$ cat src/rtl/uart_pkg.sv
// Shared UART definitions: receiver FSM encoding, frame size and default bit timing.
// The tx path will reuse the same constants.
package uart_pkg;

  localparam int UART_DATA_BITS    = 8;
  localparam int UART_CLKS_PER_BIT = 868;  // 100 MHz / 115200 baud

  typedef enum logic [2:0] {
    IDLE      = 3'd0,
    START     = 3'd1,
    DATA      = 3'd2,
    STOP      = 3'd3,
    WAIT_HIGH = 3'd4
  } rx_state_t;

endpackage

$ cat src/rtl/byte_fifo.sv
// Show-ahead FIFO with extra-MSB pointers; a push into a full FIFO is accepted only
// when a pop frees the head slot in the same cycle.
module byte_fifo #(
  parameter int DEPTH = 16,
  parameter int WIDTH = 8
) (
  input  logic                     clk,
  input  logic                     rst,
  input  logic                     push,
  input  logic                     pop,
  input  logic [WIDTH-1:0]         din,
  output logic [WIDTH-1:0]         dout,
  output logic                     empty,
  output logic                     full,
  output logic [$clog2(DEPTH):0]   count
);

  localparam int AW = $clog2(DEPTH);

  logic [WIDTH-1:0] mem [DEPTH];
  logic [AW:0]      wr_ptr;
  logic [AW:0]      rd_ptr;
  logic             pop_en;
  logic             push_en;

  assign empty   = (wr_ptr == rd_ptr);
  assign full    = (wr_ptr[AW] != rd_ptr[AW]) && (wr_ptr[AW-1:0] == rd_ptr[AW-1:0]);
  assign count   = wr_ptr - rd_ptr;
  assign pop_en  = pop && !empty;
  // When full, the slot being written is the one being popped this cycle.
  assign push_en = push && (!full || pop_en);
  assign dout    = empty ? '0 : mem[rd_ptr[AW-1:0]];

  always_ff @(posedge clk) begin
    if (push_en) begin
      mem[wr_ptr[AW-1:0]] <= din;
    end
  end

  always_ff @(posedge clk) begin
    if (rst) begin
      wr_ptr <= '0;
      rd_ptr <= '0;
    end else begin
      if (push_en) wr_ptr <= wr_ptr + 1'b1;
      if (pop_en)  rd_ptr <= rd_ptr + 1'b1;
    end
  end

endmodule

$ cat src/rtl/uart_rx_buf.sv
// 8N1 UART receiver with mid-bit sampling feeding a byte FIFO for the core's rxdata.
// Sticky frame_err / overrun flags are cleared by err_clr; a new event wins over the clear.
module uart_rx_buf
  import uart_pkg::*;
#(
  parameter int CLKS_PER_BIT = UART_CLKS_PER_BIT,
  parameter int DEPTH        = 16
) (
  input  logic                   clk,
  input  logic                   rst,
  input  logic                   rxd,
  output logic [7:0]             rx_data,
  output logic                   rx_valid,
  input  logic                   rx_pop,
  output logic [$clog2(DEPTH):0] rx_count,
  output logic                   frame_err,
  output logic                   overrun,
  input  logic                   err_clr,
  output rx_state_t              dbg_state
);

  localparam int CNT_W = $clog2(CLKS_PER_BIT);
  localparam int IDX_W = $clog2(UART_DATA_BITS);
  localparam logic [CNT_W-1:0] CNT_LAST  = CNT_W'(CLKS_PER_BIT - 1);
  localparam logic [CNT_W-1:0] HALF_LAST = CNT_W'(CLKS_PER_BIT / 2 - 1);
  localparam logic [IDX_W-1:0] IDX_LAST  = IDX_W'(UART_DATA_BITS - 1);

  logic                      rxd_m;
  logic                      rxd_s;
  rx_state_t                 state;
  logic [CNT_W-1:0]          cnt;
  logic [IDX_W-1:0]          idx;
  logic [UART_DATA_BITS-1:0] shreg;
  logic                      stop_sample;
  logic                      byte_good;
  logic                      byte_bad;
  logic                      fifo_empty;
  logic                      fifo_full;

  always_ff @(posedge clk) begin
    if (rst) begin
      rxd_m <= 1'b1;
      rxd_s <= 1'b1;
    end else begin
      rxd_m <= rxd;
      rxd_s <= rxd_m;
    end
  end

  // Start-bit check at half a bit, then every bit one full period later: mid-bit.
  always_ff @(posedge clk) begin
    if (rst) begin
      state <= IDLE;
      cnt   <= '0;
      idx   <= '0;
      shreg <= '0;
    end else begin
      unique case (state)
        IDLE: begin
          if (!rxd_s) begin
            state <= START;
            cnt   <= '0;
          end
        end
        START: begin
          if (cnt == HALF_LAST) begin
            cnt <= '0;
            if (rxd_s) begin
              state <= IDLE;
            end else begin
              state <= DATA;
              idx   <= '0;
            end
          end else begin
            cnt <= cnt + CNT_W'(1);
          end
        end
        DATA: begin
          if (cnt == CNT_LAST) begin
            cnt        <= '0;
            shreg[idx] <= rxd_s;
            if (idx == IDX_LAST) begin
              state <= STOP;
            end else begin
              idx <= idx + IDX_W'(1);
            end
          end else begin
            cnt <= cnt + CNT_W'(1);
          end
        end
        STOP: begin
          if (cnt == CNT_LAST) begin
            cnt   <= '0;
            state <= rxd_s ? IDLE : WAIT_HIGH;
          end else begin
            cnt <= cnt + CNT_W'(1);
          end
        end
        WAIT_HIGH: begin
          if (rxd_s) state <= IDLE;
        end
        default: state <= IDLE;
      endcase
    end
  end

  assign stop_sample = (state == STOP) && (cnt == CNT_LAST);
  assign byte_good   = stop_sample && rxd_s;
  assign byte_bad    = stop_sample && !rxd_s;
  assign dbg_state   = state;

  byte_fifo #(
    .DEPTH (DEPTH),
    .WIDTH (UART_DATA_BITS)
  ) u_fifo (
    .clk   (clk),
    .rst   (rst),
    .push  (byte_good),
    .pop   (rx_pop),
    .din   (shreg),
    .dout  (rx_data),
    .empty (fifo_empty),
    .full  (fifo_full),
    .count (rx_count)
  );

  assign rx_valid = !fifo_empty;

  // A pop alongside a push into a full FIFO frees a slot, so nothing is lost.
  always_ff @(posedge clk) begin
    if (rst) begin
      frame_err <= 1'b0;
      overrun   <= 1'b0;
    end else begin
      if (byte_bad)     frame_err <= 1'b1;
      else if (err_clr) frame_err <= 1'b0;
      if (byte_good && fifo_full && !rx_pop) overrun <= 1'b1;
      else if (err_clr)                      overrun <= 1'b0;
    end
  end

endmodule

$ cat config.mk
export PLATFORM = ihp-sg13g2
export DESIGN_NAME = uart_rx_buf
export DESIGN_NICKNAME = d
export VERILOG_FILES = /design/src/rtl/uart_pkg.sv /design/src/rtl/byte_fifo.sv /design/src/rtl/uart_rx_buf.sv
export SDC_FILE = /design/constraint.sdc
export NUM_CORES = 1
export LEC_CHECK = 0
export BUFFER_PORTS_ARGS = -buffer_cell sg13g2_buf_2
export CELL_PAD_IN_SITES_DETAIL_PLACEMENT = 1
export CELL_PAD_IN_SITES_GLOBAL_PLACEMENT = 1
export CORE_MARGIN = 25
export CORE_UTILIZATION = 53
export CTS_CLUSTER_SIZE = 5
export DETAILED_ROUTE_END_ITERATION = 16
export GPL_TIMING_DRIVEN = 0
export PLACE_DENSITY_LB_ADDON = 0.1
export SLEW_MARGIN = 20
export SYNTH_ARGS = -nofsm -noshare
export SYNTH_HDL_FRONTEND = slang
export SYNTH_SLANG_ARGS = --single-unit
export TNS_END_PERCENT = 100
$ cat constraint.sdc
create_clock -name clk -period 1.7 [get_ports clk]
set_input_delay 0.085 -clock clk [delete_from_list [all_inputs] [get_ports clk]]
set_output_delay 0.085 -clock clk [all_outputs]
set_load 0.01 [all_outputs]
==> results of run 1 <==
power breakdown:
| part | internal, mW | total (mW) | switching, mW |
|---|---|---|---|
| combinational | 0.199 | 0.525 | 0.327 |
| sequential | 5.46 | 5.47 | 0.0115 |
| clock | 2.81 | 4.15 | 1.34 |
| total | 8.47 | 10.1 | 1.68 |
cells by family (layout without fill, tap and decap cells):
| group | Yosys count | count (layout) | synth area share (%) |
|---|---|---|---|
| other cells | 1 | 170 | 0.0446 |
| mux | 178 | 178 | 23.8 |
| buf+inv | 100 | 236 | 7.66 |
| simple gates | 200 | 200 | 12.2 |
| xor+xnor | 15 | 15 | 1.34 |
| flops | 170 | 170 | 51.2 |
| compound gates | 58 | 58 | 3.76 |
placed cells by master (no fill, tap or decap), drive strengths merged:
| cell | Yosys | routed |
|---|---|---|
| mux2 | 146 | 146 |
| dlygate4sd3 | 0 | 2 |
| a21o | 4 | 4 |
| and2 | 14 | 14 |
| or2 | 4 | 4 |
| nand2 | 20 | 20 |
| and4 | 4 | 4 |
| o21ai | 12 | 12 |
| a221oi | 11 | 11 |
| or3 | 4 | 4 |
| nor2b | 33 | 33 |
| inv | 11 | 21 |
| tiehi | 1 | 170 |
| nor3 | 30 | 30 |
| or4 | 4 | 4 |
| nand2b | 14 | 14 |
| nand4 | 27 | 27 |
| nand3b | 4 | 4 |
| mux4 | 32 | 32 |
| nor2 | 27 | 27 |
| buf | 89 | 213 |
| a21oi | 25 | 25 |
| nor4 | 6 | 6 |
| nand3 | 9 | 9 |
| xnor2 | 15 | 15 |
| dfrbpq | 170 | 170 |
| a22oi | 6 | 6 |
path summary, 6_finish.rpt:
path                                                       to  slack, ns  depth (start not counted)
worst min-delay path            u_fifo.rd_ptr[1]$_SDFFE_PP0P_       0.04                          4
worst max register to register    u_fifo.mem[10][3]$_DFFE_PP_       0.09                         10
worst min register to register               rxd_s$_SDFF_PP1_       0.29                          1
worst max-delay path                               rx_data[5]       0.07                          7
registers in the layout, indices dropped and copies added (netlist names), named ones only:
name and cells:
cnt 10, dbg_state 3, frame_err 1, idx 3
overrun 1, rxd_m 1, rxd_s 1, shreg 8
u_fifo.mem 128, u_fifo.rd_ptr 5, u_fifo.wr_ptr 5
area by class of cell:
class	instances	area share, %
clock buffers	49	7.45
multi-input cells	451	33.2
inverters	11	0.297
clock inverters	10	0.270
flip-flops and latches	170	41.3
repair buffers	80	5.08
plain buffers	86	6.27
tie cells	170	6.11
timing repair:
action,in CTS,in global routing
pin swaps,6,9
setup endpoints to repair,120,121
hold endpoints to repair,3,0
setup buffers,5,5
hold buffers,2,0
resized for setup,66,28
metal layers:
metal / track usage, % / part of all wire (%) / wire [µm] / up-vias
Metal1: - / - / - / 3196
Metal4: 0.317 / 2.8 / 952 / 0
Metal5: 0 / 0 / 0 / -
Metal3: 13.2 / 41 / 14000 / 124
Metal2: 23.6 / 56 / 19200 / 3011
per-stage QoR:
step,worst slack (ns),instances,instance area [µm²]
2_1_floorplan,0.410,891,17500
3_3_place_gp,0.229,913,17700
3_5_place_dp,-0.376,959,18000
4_1_cts,0.00317,1024,20000
5_1_grt,-0.00485,1027,20200
6_report,0.0712,1027,20200
worst max-delay path: cells and delay by family, from the launching register on:
| kind | cells | cell delay [ns] |
|---|---|---|
| mux | 1 | 0.18 |
| buf+inv | 4 | 0.49 |
| compound gates | 2 | 0.30 |
| flops | 1 | 0.20 |
==> results.yml, run 1 <==
status:
  status: "finished with violations"
  violations: "fanout limit"
setup_path:
  crit_type: "flop to output pin"
  arrival_ns: 1.54
  cp-end-kind: "output pin"
  critPathLaunchType: "flop"
  r2r-start: "cnt[0]$_SDFFE_PP0P_"
  cpMaxStageDelayCell: "a221oi_1"
  path_cells: "buf_8, buf_4, buf_8, mux4_1, a21oi_1, a221oi_1, buf_2"
  crit_top_cell: "buf_8"
  crit_fanout: 8
  critPathRequiredTime_ns: 1.62
  cp_slowest_stage_delay_ns: 0.22
sta:
  fin_crit_sh_pct: 95.8
  worst_hold_slack_ns: 0.0391
  drv_fanout: 1
  fin_skew_ns: 0.00673
  tightest_slew_ns: 0.257
  slew_headroom_pct: 89.7
  slew_violations: 0
  min_period_ns: 1.63
  fmax_ghz: 0.614
  finalSetupTns_ns: 0
  hold_violations: 0
  report.final.setup_viol: 0
floorplan:
  coreArea_um2: 29600
  fp.dieW_um: 225
  pin_count: 24
  die_y_um: 225
  rows: 45
  dieArea_um2: 50700
  nWellTaps: 0
  initial_core_util_pct: 54.8
synth:
  synth_seq_area_share_pct: 51.2
  synthDistinctLibCells: 32
  synth_most_common_cell: "dfrbpq_1"
  ys.warnings.count: 1
  synth_top_area_share_pct: 51.2
  post_synth.cell_area_avg_um2: 22.5
  synthFlopType: "dfrbpq_1"
  synth_area_leader_cell: "dfrbpq_1"
  yosys-top-cells-area: "dfrbpq_1 51%, mux2_1 16%, mux4_1 7.5%, buf_8 3.9%, nand4_1 1.8%"
  synth_area_um2: 16300
  ys_ff_latch: 170
  yosys-top-cells-count: "170 x dfrbpq_1, 146 x mux2_1, 38 x buf_1"
  synth_cells: 722
placed_design:
  gp_congestion: 0.500
  hpwlAfterDp_um: 24700
  io_buffers: 22
job:
  max_cap_viol_count: 0
global_route:
  overflow: 0
  grt_pass1_vias: 6839
  grt_pass1_wl_um: 51500
  antenna_found_initial: 0
  grt_start_max_net_pins: 17
  grt_usage_pct: 8.99
clock_network:
  clock_latency_ns: 0.38
  clkTransAtPathRegs_ns: 0.03
  root_buffer: "buf_8"
  cts_htree_levels: 5
  max-clock-path-buffers: 3
  clkSinkCount: 170
  cts_buffers: 49
  cts_tree: "done"
power:
  power_mw: 10.1
  leakage_nw: 639
  powerDensity_nw_per_um2: 503
  max-vdd-ir-drop_mv: 5.61
route:
  first_iter_violations: 359
  ant_nets: 0
  wl_per_cell_um: 33.3
  drc: 0
  drt-total-wl_um: 34200
  dr.pass1.iters: 4
  viasPerCell: 6.16
  vias: 6331
min_path:
  hp-start: "rx_pop"
  hp-class: "primary input to flop"
layout:
  post-route-util_pct: 68.1
  seq_area_um2: 8340
  area_delta_synth_final_pct: 24.1
  drive_gt1_share_pct: 17.3
  nFillCells: 1673
  antenna_cells: 0
  multiInputGateArea_um2: 6700
  nets: 1024
(Power assumes the default switching activity.)
==> run 2, diff against run 1 <==
ABC_AREA = 1   (was default)
CORE_UTILIZATION = 35   (was 53)
==> results.yml, run 2 <==
power:
  powerDensity_nw_per_um2: 469
  combPwrFrac_pct: 4.8
  p_int_mw: 8.45
  p_switching_mw: 1.79
  swShare_pct: 17.5
  leakage_nw: 1570
  power_frac_clock_pct: 41.3
  max-vdd-ir-drop_mv: 13.3
  seqPwrFrac_pct: 53.9
synth:
  synth_seq_area_share_pct: 48.9
  synth_area_leader_cell: "dfrbpq_1"
  ys_ff_latch: 170
  synthDistinctLibCells: 28
  yosys-top-cells-count: "367 x nand2_1, 212 x nand3_1, 170 x dfrbpq_1"
  synth_area_um2: 17000
  post_synth.cell_area_avg_um2: 13.9
  synthFlopType: "dfrbpq_1"
  synth_most_common_cell: "nand2_1"
  yosys-top-cells-area: "dfrbpq_1 49%, nand2_1 16%, nand3_1 11%, a21oi_1 3.7%, buf_1 2.9%"
  synth_cells: 1222
  synth_top_area_share_pct: 48.9
  ys.warnings.count: 1
floorplan:
  pin_count: 24
  nWellTaps: 0
  rows: 57
  initial_core_util_pct: 35.9
  fp.dieW_um: 271
  die_y_um: 271
  coreArea_um2: 47400
  dieArea_um2: 73200
sta:
  fin_crit_sh_pct: 101
  hold_violations: 0
  drv_fanout: 1
  fin_skew_ns: 0.00816
  slew_headroom_pct: 86.5
  min_period_ns: 1.72
  slew_violations: 0
  fmax_ghz: 0.581
  grt_setup_unrepaired: "yes"
  worst_slack_ns: -0.0214
  tightest_slew_ns: 0.338
  finalSetupTns_ns: -0.0214
  report.final.setup_viol: 1
placed_design:
  io_buffers: 22
  dp_slack_ns: -0.312
  dp_cells: 1483
  gp_congestion: 0.489
  hpwlAfterDp_um: 38900
route:
  vias: 9109
  ant_nets: 0
  drt-total-wl_um: 51400
  first_iter_violations: 577
  dr.pass1.iters: 5
  viasPerCell: 5.75
  wl_per_cell_um: 32.4
  drc: 0
setup_path:
  critPathRequiredTime_ns: 1.62
  crit_type: "flop to output pin"
  cp-end-kind: "output pin"
  cpMaxStageDelayCell: "dfrbpq_2"
  r2r_slack_ns: 0.12
  crit_fanout: 8
  cp_num_buf_inv: 3
  critPathLaunchType: "flop"
  arrival_ns: 1.64
  cp_slowest_stage_delay_ns: 0.26
  cp_top_family: "simple AND/OR/NAND/NOR gates"
  path_cells: "buf_4, buf_4, a21oi_1, o21ai_1, nand3_1, nand3_1, and3_2, buf_8"
clock_network:
  cts_buffers: 49
  cts_tree: "done"
  clock_latency_ns: 0.37
  clkTransAtPathRegs_ns: 0.03
  max-clock-path-buffers: 3
  clkSinkCount: 170
  cts_htree_levels: 5
  root_buffer: "buf_8"
layout:
  drive_gt1_share_pct: 13.4
  final_common_cell: "nand2_1"
  area_delta_synth_final_pct: 28.4
  final_cell_mix: "363 x nand2_1, 212 x nand3_1, 170 x tiehi, 162 x dfrbpq_1, 113 x buf_1"
  post-route-util_pct: 46.1
  nets: 1581
  largest_register_ffs: 128
  antenna_cells: 0
  stdcell_count: 1584
  nFillCells: 3391
job:
  max_cap_viol_count: 0
global_route:
  antenna_found_initial: 0
  grt_pass1_vias: 9482
  grt_usage_pct: 9.20
  grt_start_max_net_pins: 17
  overflow: 0
  grt_pass1_wl_um: 74200
min_path:
  hp-class: "primary input to flop"
status:
  status: "finished with violations"
  violations: "fanout limit, setup timing"
## run 2: cell types whose count changed after synthesis, moves of 32 or more
cell,change
a21oi_1,+45
inv_1,+78
mux2_1,-146
mux4_1,-32
nand2_1,+347
nand3_1,+203
nor2_1,+36
o21ai_1,+40
## run 2: worst min-delay path: cells and delay by family
family	cells	cell delay (ns)
and+or+nand+nor	2	0.16
buffers and inverters	1	0.06
AOI/OAI and AO/OA	1	0.06
## run 2: cells by family (layout without fill, tap and decap cells)
kind of cell              Yosys count  count (layout)  synth area share (%)
AOI/OAI and AO/OA                 124             124                  6.65
xor gates and xnor gates           17              17                  1.45
buffers and inverters             195             388                  8.78
DFF                               170             170                  48.9
other                               1             170                0.0426
and+or+nand+nor                   715             715                  34.2
## run 2: repair_timing
action | in CTS | in global routing
gates cloned | 0 | 0
hold buffers | 3 | 0
setup endpoints to repair | 98 | 129
setup buffers | 6 | 36
hold endpoints to repair | 4 | 0
pin swaps | 24 | 28
gates resized for setup | 112 | 59
## run 2: through the flow
step	power, mW	hold slack [ns]	cell area [µm²]
final	10.2	0.0312	21900
after global routing	10.6	0.0217	21900
after CTS	10.3	0.00700	21200
after floorplan	5.90	0.182	18200
after global placement	6.02	0.248	18400
after detailed placement	6.04	0.257	19000
## run 2: area by class of cell
cell class | count | area (µm²) | area share [%]
Clock buffer | 49 | 1500 | 6.88
Multi-Input combinational cell | 856 | 7250 | 33.2
Tie cell | 170 | 1230 | 5.65
Timing Repair Buffer | 137 | 1680 | 7.67
Inverter | 91 | 517 | 2.37
Sequential cell | 170 | 8340 | 38.2
Clock inverter | 10 | 54.4 | 0.249
Buffer | 101 | 1280 | 5.86
## run 2: final timing paths
path                                          start                       endpoint  cells after the start
worst max register to register  cnt[4]$_SDFFE_PP0P_            idx[1]$_SDFFE_PP0P_                     18
worst min-delay path                         rx_pop  u_fifo.rd_ptr[4]$_SDFFE_PP0P_                      4
worst max-delay path                           flop                     rx_data[4]                      8
worst min register to register     rxd_m$_SDFF_PP1_               rxd_s$_SDFF_PP1_                      1
## run 2: power by group through the flow
stage	Clock, mW	Combinational [mW]	Sequential [mW]
2_1_floorplan	0	0.342	5.56
3_3_place_gp	0	0.459	5.56
3_5_place_dp	0	0.473	5.56
4_1_cts	4.27	0.483	5.51
5_1_grt	4.46	0.570	5.52
6_report	4.23	0.494	5.52
## run 2: per-layer routing
| layer | global-route usage [%] | wire length [µm] | vias to the layer above |
|---|---|---|---|
| Metal2 | 21.7 | 26300 | 4314 |
| Metal4 | 0.112 | 1260 | 4 |
| Metal5 | 0 | 57 | - |
| Metal3 | 15.6 | 23800 | 169 |
| Metal1 | - | - | 4622 |
==> run 3, diff against run 2 <==
SYNTH_HIERARCHICAL = 1   (was default)
==> results.yml, run 3 <==
global_route:
  grt_start_max_net_pins: 17
  overflow: 0
  grt_pass1_wl_um: 65000
  grt_usage_pct: 7.60
  grt_pass1_vias: 8857
  antenna_found_initial: 0
clock_network:
  clkTransAtPathRegs_ns: 0.03
  cts_tree: "done"
  max-clock-path-buffers: 3
  cts_htree_levels: 5
  root_buffer: "buf_8"
  clock_latency_ns: 0.38
  clkSinkCount: 170
  cts_buffers: 49
floorplan:
  rows: 59
  die_y_um: 275
  initial_core_util_pct: 35.5
  dieArea_um2: 75800
  fp.dieW_um: 275
  pin_count: 24
  nWellTaps: 0
  coreArea_um2: 50100
synth:
  ys.warnings.count: 4
  yosys-top-cells-count: "304 x nand2_1, 170 x dfrbpq_1, 139 x nand2_2"
  synth_cells: 1196
  synth_area_um2: 17800
  synth_seq_area_share_pct: 46.9
  synth_most_common_cell: "nand2_1"
  ys_ff_latch: 170
  synth_top_area_share_pct: 46.9
  synth_area_leader_cell: "dfrbpq_1"
  yosys-top-cells-area: "dfrbpq_1 47%, nand2_1 12%, nand2_2 8.5%, buf_8 5.4%, a21oi_1 4.3%"
  synthDistinctLibCells: 27
  synthFlopType: "dfrbpq_1"
  post_synth.cell_area_avg_um2: 14.9
placed_design:
  dp_cells: 1431
  hpwlAfterDp_um: 33400
  gp_congestion: 0.469
  io_buffers: 23
  dp_slack_ns: -0.635
setup_path:
  critPathRequiredTime_ns: 1.62
  cp-end-kind: "output pin"
  critPathLaunchType: "flop"
  r2r_slack_ns: 0.08
  crit_type: "flop to output pin"
  reg2regPathDepth: 11
  arrival_ns: 1.65
  r2r-start: "dbg_state[0]$_SDFFE_PP0P_"
  reg2reg_to: "u_fifo/mem[12][7]$_DFFE_PP_"
  crit_fanout: 8
power:
  power_mw: 10.2
  leakage_nw: 1770
  powerDensity_nw_per_um2: 463
  max-vdd-ir-drop_mv: 15.5
status:
  status: "finished with violations"
  violations: "fanout limit, setup timing"
min_path:
  whs_path_depth: 4
  hp-class: "primary input to flop"
  hp-start: "rx_pop"
  min_to: "u_fifo/rd_ptr[4]$_SDFFE_PP0P_"
route:
  dr_wl_metal4_um: 904
  dr.pass1.iters: 4
  routed-wl-metal3_um: 18800
  first_iter_violations: 421
  ant_nets: 0
  wl_per_cell_um: 28.8
  drc: 0
  route.layer.metal2.wl_um: 24000
  viasPerCell: 5.40
  drt-total-wl_um: 43800
  vias: 8202
sta:
  min_period_ns: 1.73
  report.final.setup_viol: 4
  drv_fanout: 1
  slew_violations: 0
  tightest_slew_ns: 0.409
  hold_violations: 0
  grt_setup_unrepaired: "yes"
  slew_headroom_pct: 83.7
  worst_slack_ns: -0.0318
  fin_skew_ns: 0.0118
  fin_crit_sh_pct: 102
  fmax_ghz: 0.577
layout:
  area_delta_synth_final_pct: 24.0
  drive_gt1_share_pct: 24.5
  stdcell_count: 1518
  final_cell_mix: "304 x nand2_1, 170 x tiehi, 161 x dfrbpq_1, 139 x nand2_2, 106 x inv_1"
  largest_register_ffs: 128
  antenna_cells: 0
  final_common_cell: "nand2_1"
  nets: 1515
job:
  max_cap_viol_count: 0
-- run 3: power by group --
part           internal, mW  switching [mW]  total [mW]
Combinational         0.146           0.321       0.467
Clock                  2.81            1.42        4.23
Sequential             5.47          0.0362        5.51
-- run 3: how the worst max path moves through the flow --
stage,slack (ns),start,depth (start not counted),end
floorplan,0.23,cnt[0]$_SDFFE_PP0P_,10,u_fifo/mem[13][0]$_DFFE_PP_
global placement,-0.35,cnt[0]$_SDFFE_PP0P_,10,u_fifo/mem[2][7]$_DFFE_PP_
detailed placement,-0.63,cnt[0]$_SDFFE_PP0P_,12,u_fifo/mem[12][2]$_DFFE_PP_
CTS,-0.09,flop,9,rx_data[5]
global route,-0.17,flop,9,rx_data[2]
finish,-0.03,flop,9,rx_data[5]
-- run 3: area by class of cell --
cell class / instances / area, µm²
buffer: 85 / 1620
multi-input combinational: 831 / 7440
clock buffer: 49 / 1500
fill: 3530 / 28000
sequential: 170 / 8340
inverter: 106 / 606
timing repair buffer: 97 / 1250
clock inverter: 10 / 54.4
tie: 170 / 1230
-- run 3: worst max-delay path, stage by stage (launching register included) --
cell      delay (ns)
dfrbpq_2        0.23
buf_8           0.10
buf_16          0.08
buf_16          0.07
buf_16          0.07
o21ai_1         0.17
nand3_1         0.18
nand3_1         0.09
and3_2          0.18
buf_8           0.09
-- run 3: timing repair --
| action | CTS | global route |
|---|---|---|
| setup endpoints to repair | 142 | 124 |
| resized for setup | 95 | 29 |
| pin swaps | 48 | 35 |
| hold endpoints to repair | 8 | 0 |
| hold buffers | 4 | 0 |
| setup buffers | 8 | 19 |
-- run 3: cell families (layout without fill, tap and decap cells) --
family	Yosys count	in the layout	synth area share [%]
buffers and inverters	193	347	11.2
flip-flops	170	170	46.9
AND/OR/NAND/NOR	659	659	32.5
AO/OA/AOI/OAI	154	154	7.86
other	2	170	0.0817
XOR/XNOR	18	18	1.47
-- run 3: per-layer routing --
metal / global-route usage, % / part of all wire [%]
Metal2: 19.0 / 55
Metal3: 12.1 / 43
Metal4: 0.0281 / 2.1
Metal5: 0 / 0.021
-- run 3: through the flow --
step                      hold slack [ns]  area, µm²  setup TNS, ns  util, %
after floorplan                     0.144      19000              0        -
after global placement              0.247      19200         -29.85     38.3
after detailed placement            0.252      19500         -65.31     39.0
after CTS                          0.0109      21700         -0.414     43.4
after global routing               0.0347      22100          -1.14     44.0
final                              0.0259      22100        -0.0513     44.0
